[src/rtl/ccr_pkg.sv]
// Shared condition-code definitions: ALU function codes, jump encodings and flag bit positions.
// The ALU imports this package too, so func encodings cannot drift between the two blocks.
package ccr_pkg;

  localparam int unsigned FUNC_W = 4;
  localparam int unsigned JMP_W  = 2;
  localparam int unsigned CCR_W  = 3;

  // Flag bit positions inside the {C,N,Z} register
  localparam int unsigned FLAG_C = 2;
  localparam int unsigned FLAG_N = 1;
  localparam int unsigned FLAG_Z = 0;

  localparam logic [FUNC_W-1:0] FUNC_INC  = 4'd0;
  localparam logic [FUNC_W-1:0] FUNC_DEC  = 4'd1;
  localparam logic [FUNC_W-1:0] FUNC_ADD  = 4'd2;
  localparam logic [FUNC_W-1:0] FUNC_SUB  = 4'd3;
  localparam logic [FUNC_W-1:0] FUNC_MOV  = 4'd4;
  localparam logic [FUNC_W-1:0] FUNC_NOT  = 4'd5;
  localparam logic [FUNC_W-1:0] FUNC_OR   = 4'd6;
  localparam logic [FUNC_W-1:0] FUNC_AND  = 4'd7;
  localparam logic [FUNC_W-1:0] FUNC_SHL  = 4'd8;
  localparam logic [FUNC_W-1:0] FUNC_SHR  = 4'd9;
  localparam logic [FUNC_W-1:0] FUNC_SETC = 4'd10;
  localparam logic [FUNC_W-1:0] FUNC_CLC  = 4'd11;

  localparam logic [JMP_W-1:0] JMP_JZ  = 2'b00;
  localparam logic [JMP_W-1:0] JMP_JN  = 2'b01;
  localparam logic [JMP_W-1:0] JMP_JC  = 2'b10;
  localparam logic [JMP_W-1:0] JMP_JMP = 2'b11;

  typedef enum logic {
    ST_IDLE  = 1'b0,
    ST_SAVED = 1'b1
  } ccr_state_e;

  // One-hot mask of the flag a conditional jump tests; zero for JMP
  function automatic logic [CCR_W-1:0] flag_mask(input logic [JMP_W-1:0] jtype);
    logic [CCR_W-1:0] m;
    m = '0;
    case (jtype)
      JMP_JZ:  m[FLAG_Z] = 1'b1;
      JMP_JN:  m[FLAG_N] = 1'b1;
      JMP_JC:  m[FLAG_C] = 1'b1;
      default: m = '0;
    endcase
    return m;
  endfunction

endpackage

[src/rtl/ccr_unit_jump_cond_eval.sv]
// Combinational jump decision from the registered flags, plus the mask of the flag
// a taken conditional jump consumes.
module jump_cond_eval
  import ccr_pkg::*;
(
  input  logic             jmp_valid,
  input  logic [JMP_W-1:0] jmp_type,
  input  logic [CCR_W-1:0] ccr,
  output logic             taken_c,
  output logic [CCR_W-1:0] clr_mask_c
);

  logic cond;

  always_comb begin
    cond       = 1'b0;
    clr_mask_c = '0;
    case (jmp_type)
      JMP_JZ:  cond = ccr[FLAG_Z];
      JMP_JN:  cond = ccr[FLAG_N];
      JMP_JC:  cond = ccr[FLAG_C];
      default: cond = 1'b1;
    endcase
    taken_c = jmp_valid & cond;
    if (taken_c) begin
      clr_mask_c = flag_mask(jmp_type);
    end
  end

endmodule

[src/rtl/ccr_unit.sv]
// Condition-code register with jump-consumed flags and a single-level interrupt shadow.
// Restore from the shadow overrides ALU and jump effects in the same cycle.
module ccr_unit
  import ccr_pkg::*;
(
  input  logic              clk,
  input  logic              rst,
  input  logic              alu_en,
  input  logic [FUNC_W-1:0] func,
  input  logic              c_in,
  input  logic              n_in,
  input  logic              z_in,
  input  logic              stall,
  input  logic              jmp_valid,
  input  logic [JMP_W-1:0]  jmp_type,
  input  logic              int_save,
  input  logic              rti_restore,
  output logic [CCR_W-1:0]  ccr,
  output logic              jmp_taken,
  output logic              nest_err
);

  ccr_state_e       state_q, state_d;
  logic [CCR_W-1:0] shadow_q, shadow_d;
  logic [CCR_W-1:0] ccr_d;
  logic             nest_err_d;
  logic [CCR_W-1:0] clr_mask_c;
  logic [CCR_W-1:0] alu_ccr_c;
  logic [CCR_W-1:0] upd_ccr_c;

  jump_cond_eval u_jump_cond_eval (
    .jmp_valid  (jmp_valid),
    .jmp_type   (jmp_type),
    .ccr        (ccr),
    .taken_c    (jmp_taken),
    .clr_mask_c (clr_mask_c)
  );

  // ALU flag update, then taken-jump clear on top (clear wins)
  always_comb begin
    alu_ccr_c = ccr;
    if (alu_en) begin
      case (func)
        FUNC_INC, FUNC_DEC, FUNC_ADD, FUNC_SUB, FUNC_SHL, FUNC_SHR: begin
          alu_ccr_c[FLAG_C] = c_in;
          alu_ccr_c[FLAG_N] = n_in;
          alu_ccr_c[FLAG_Z] = z_in;
        end
        FUNC_NOT, FUNC_OR, FUNC_AND: begin
          alu_ccr_c[FLAG_N] = n_in;
          alu_ccr_c[FLAG_Z] = z_in;
        end
        FUNC_SETC: alu_ccr_c[FLAG_C] = 1'b1;
        FUNC_CLC:  alu_ccr_c[FLAG_C] = 1'b0;
        FUNC_MOV:  alu_ccr_c = ccr;
        default:   alu_ccr_c = ccr;
      endcase
    end
    upd_ccr_c = alu_ccr_c & ~clr_mask_c;
  end

  // Shadow FSM next-state; rti_restore takes priority over int_save
  always_comb begin
    state_d    = state_q;
    ccr_d      = upd_ccr_c;
    shadow_d   = shadow_q;
    nest_err_d = 1'b0;
    if (stall) begin
      ccr_d = ccr;
    end else begin
      case (state_q)
        ST_IDLE: begin
          if (rti_restore) begin
            nest_err_d = 1'b1;
          end else if (int_save) begin
            shadow_d = upd_ccr_c;
            state_d  = ST_SAVED;
          end
        end
        ST_SAVED: begin
          if (rti_restore) begin
            ccr_d   = shadow_q;
            state_d = ST_IDLE;
          end else if (int_save) begin
            nest_err_d = 1'b1;
          end
        end
        default: state_d = ST_IDLE;
      endcase
    end
  end

  always_ff @(posedge clk) begin
    if (rst) begin
      state_q  <= ST_IDLE;
      ccr      <= '0;
      shadow_q <= '0;
      nest_err <= 1'b0;
    end else begin
      state_q  <= state_d;
      ccr      <= ccr_d;
      shadow_q <= shadow_d;
      nest_err <= nest_err_d;
    end
  end

endmodule

[config.mk]
export PLATFORM = asap7
export DESIGN_NAME = ccr_unit
export DESIGN_NICKNAME = d
export VERILOG_FILES = /design/src/rtl/ccr_pkg.sv /design/src/rtl/ccr_unit_jump_cond_eval.sv /design/src/rtl/ccr_unit.sv
export SDC_FILE = /design/constraint.sdc
export NUM_CORES = 1
export LEC_CHECK = 0
export BUFFER_PORTS_ARGS = -buffer_cell BUFx2_ASAP7_75t_R
export CORE_AREA = 1 1 5.1 5.3
export CORNER = BC
export DETAILED_ROUTE_END_ITERATION = 16
export DIE_AREA = 0 0 6.1 6.3
export PLACE_DENSITY = 0.79
export SYNTH_ARGS = -nofsm -noshare
export SYNTH_HDL_FRONTEND = slang
export SYNTH_SLANG_ARGS = --single-unit
[constraint.sdc]
# times in ps, capacitances in fF
create_clock -name clk -period 200 [get_ports clk]
set_input_delay 0 -clock clk [delete_from_list [all_inputs] [get_ports clk]]
set_output_delay 0 -clock clk [all_outputs]
set_load 2 [all_outputs]
==> metrics.log <==
[metrics] outcome: complete, no violations
[metrics] Cell Area, Synth: 7.64 um2
[metrics] IO Port Bufs: 20
[metrics] Remaining Overflow, GRT: 0
[metrics] via-per-instance ratio: 5.85
[metrics] instance count of the mapped netlist: 69
[metrics] data required time of the critical path: 200 ps
[metrics] post-CTS setup-driven buffer insertion count: 0
[metrics] maximum number of pins on one net before global-route repair: 9
[metrics] critical setup path kind: reg2out
[metrics] fraction of final layout cells with drive strength greater than 1: 33.3%
[metrics] synthesized netlist net count: 85
[metrics] CTS Root Cell: BUFx2_ASAP7_75t_R
[metrics] residual antenna-violating net count after detailed routing: 0
[metrics] row cnt: 15
[metrics] setup slack on the worst flop-to-flop path: 63 ps
[metrics] Max Freq: 7080 MHz
[metrics] global-route wire length before repair: 259 um
[metrics] Clock Latency Late Sink: 27 ps
[metrics] max capacitance violation total: 0
[metrics] cts-stage hold buffer count: 2
[metrics] H-tree lvl count: 1
[metrics] kind of start point of the critical path: flip-flop
[metrics] number of filler cells placed in the layout: 110
[metrics] Final Max Tran Viols: 0
[metrics] maximum fanout encountered on the critical timing path: 4
[metrics] HP Class: in2reg
[metrics] number of vias in the routed layout: 719
[metrics] relative slew slack: 87.4%
[metrics] count of yosys warnings during synthesis: 1
[metrics] global routing usage summed across all routing layers: 5.37%
[metrics] distinct cell type count after synthesis: 20
[metrics] share of flip-flops with an asynchronous set or reset: 0%
[metrics] synthesized area per cell: 0.111 um2
[metrics] sum of negative setup slack: 0 ps
[metrics] final wirelength: 152 um
[metrics] RSZ-0062 raised after global routing: no
[metrics] count of final setup violators: 0
[metrics] data arrival time of the worst path: 141 ps
[metrics] WL per Instance: 1.24 um
[metrics] Initial DRT Pass Iterations: 2
[metrics] VDD IR max: 3.41 mV
[metrics] clk sinks: 8
[metrics] Diodes inserted: 0
[metrics] Overall Power: 143 uW
[metrics] routability cong.: 0.469
[metrics] Initial DRC Count: 13
[metrics] Gates resized, CTS repair: 0
[metrics] dominant synthesized flop cell: DFFHQNx1_ASAP7_75t_R
[metrics] Period Utilization, post-route: 70.6%
[metrics] power density over the cells: 13900 nW/um2
[metrics] synthesis-to-layout area growth: 34.2%
[metrics] floorplan die area: 38.4 um2
[metrics] net count reported at finish: 111
[metrics] maximum clock insertion buffer count: 2
[metrics] initial standard-cell utilization of the core: 46.6%
[metrics] Ports: 21
[metrics] core box area: 16.4 um2
[metrics] Final Hold Fails: 0
[metrics] Seq/Total Area, Yosys: 30.5%
[metrics] hpwl dp: 127 um
[metrics] shortest period the worst path allows: 141 ps
[metrics] Chip Width: 6.10 um
[metrics] Leak Pwr: 0.00568 uW
[metrics] clock tree from TritonCTS: done
[metrics] number of global-route vias before repair: 665
[metrics] number of flip-flops and latches in the synthesized netlist: 8
[metrics] clock skew after layout: 1.14 ps
[metrics] height of the chip: 6.30 um
[metrics] actual slew at the worst max-slew pin: 40.3 ps
[metrics] commonest non-fill, non-tap cells in the layout: 25 x BUFx2_ASAP7_75t_R, 16 x INVx1_ASAP7_75t_R, 8 x DFFHQNx1_ASAP7_75t_R, 5 x NOR2x1_ASAP7_75t_R, 5 x AO32x1_ASAP7_75t_R
[metrics] clock slew at the register clock pins of the worst setup and hold paths: 11 ps
[metrics] number of buffers created by CTS: 3
[metrics] Crit. End Element: primary output
[metrics] commonest non-fill, non-tap cell in the layout: BUFx2_ASAP7_75t_R
[metrics] count of unresolved DRC violations after routing: 0
==> worst paths after layout <==
check / start / end / depth (start not counted)
setup reg to reg: state_q / shadow_q[2] / 5
hold reg to reg: shadow_q[2] / shadow_q[2] / 1
hold / removal: stall / state_q / 2
setup / recovery: ccr[1] / jmp_taken / 4
==> per-stage QoR <==
| step | std cells | hold WS [ps] | cell area (um2) | worst slack (ps) | utilization, % |
|---|---|---|---|---|---|
| 2_1_floorplan | 69 | -4.96 | 7.64 | 65.8 | - |
| 3_3_place_gp | 118 | 14.0 | 9.89 | 63.0 | 60.3 |
| 3_5_place_dp | 118 | 14.2 | 9.89 | 60.9 | 60.3 |
| 4_1_cts | 123 | 0.0329 | 10.2 | 57.8 | 62.5 |
| 5_1_grt | 123 | 0.170 | 10.2 | 53.5 | 62.5 |
| 6_report | 123 | 0.568 | 10.2 | 58.7 | 62.5 |
==> worst max-delay path: stages, from the launching register on <==
cell and delay [ps]:
DFFHQNx1_ASAP7_75t_R 39, INVx1_ASAP7_75t_R 13, OR3x1_ASAP7_75t_R 21, OA211x2_ASAP7_75t_R 25, BUFx2_ASAP7_75t_R 16
==> layer usage <==
metal | track usage [%] | wire length [um]
M6 | 0 | 0
M2 | 11.0 | 55
M7 | 0 | 0
M4 | 2.98 | 17
M5 | 3.59 | 10
M3 | 9.19 | 68
==> synthesized netlist by cell type, types with 2 or more instances <==
master                instances  share of area [%]
OA211x2_ASAP7_75t_R           2                3.1
NAND2x1_ASAP7_75t_R           4                4.6
INVx1_ASAP7_75t_R            16                9.2
AO32x1_ASAP7_75t_R            5                7.6
OA21x2_ASAP7_75t_R            2                2.7
OR4x1_ASAP7_75t_R             3                4.0
AND3x1_ASAP7_75t_R            4                4.6
OR3x1_ASAP7_75t_R             4                4.6
AO21x1_ASAP7_75t_R            4                4.6
AND4x1_ASAP7_75t_R            3                4.0
OAI22x1_ASAP7_75t_R           2                3.8
DFFHQNx1_ASAP7_75t_R          8                 31
NOR2x1_ASAP7_75t_R            5                5.7
==> kinds of logic (layout without fill, tap and decap cells) <==
logic type	Yosys count	count (layout)	share of synthesized area, %
AND/OR/NAND/NOR	25	25	30.7
buffers and inverters	17	41	10.3
AO/OA/AOI/OAI	19	19	28.4
flip-flops	8	8	30.5
==> area by class of cell <==
class / count / area [um2] / area share (%)
inverters: 16 / 0.700 / 6.83
multi-input cells: 44 / 4.52 / 44.1
well taps: 30 / 0.875 / 8.53
flip-flops and latches: 8 / 2.33 / 22.8
clock buffers: 3 / 0.219 / 2.13
repair buffers: 22 / 1.60 / 15.6
==> flip-flops by register name, summed over array words and instances, names as in the netlist <==
name      cells
ccr           3
nest_err      1
shadow_q      3
state_q       1
==> power breakdown <==
part	switching [uW]	leakage, uW	internal, uW
sequential	1.46	0.00131	63.8
clock	19.7	0.000130	20.0
combinational	19.7	0.00424	17.9
(Power assumes the default switching activity.)
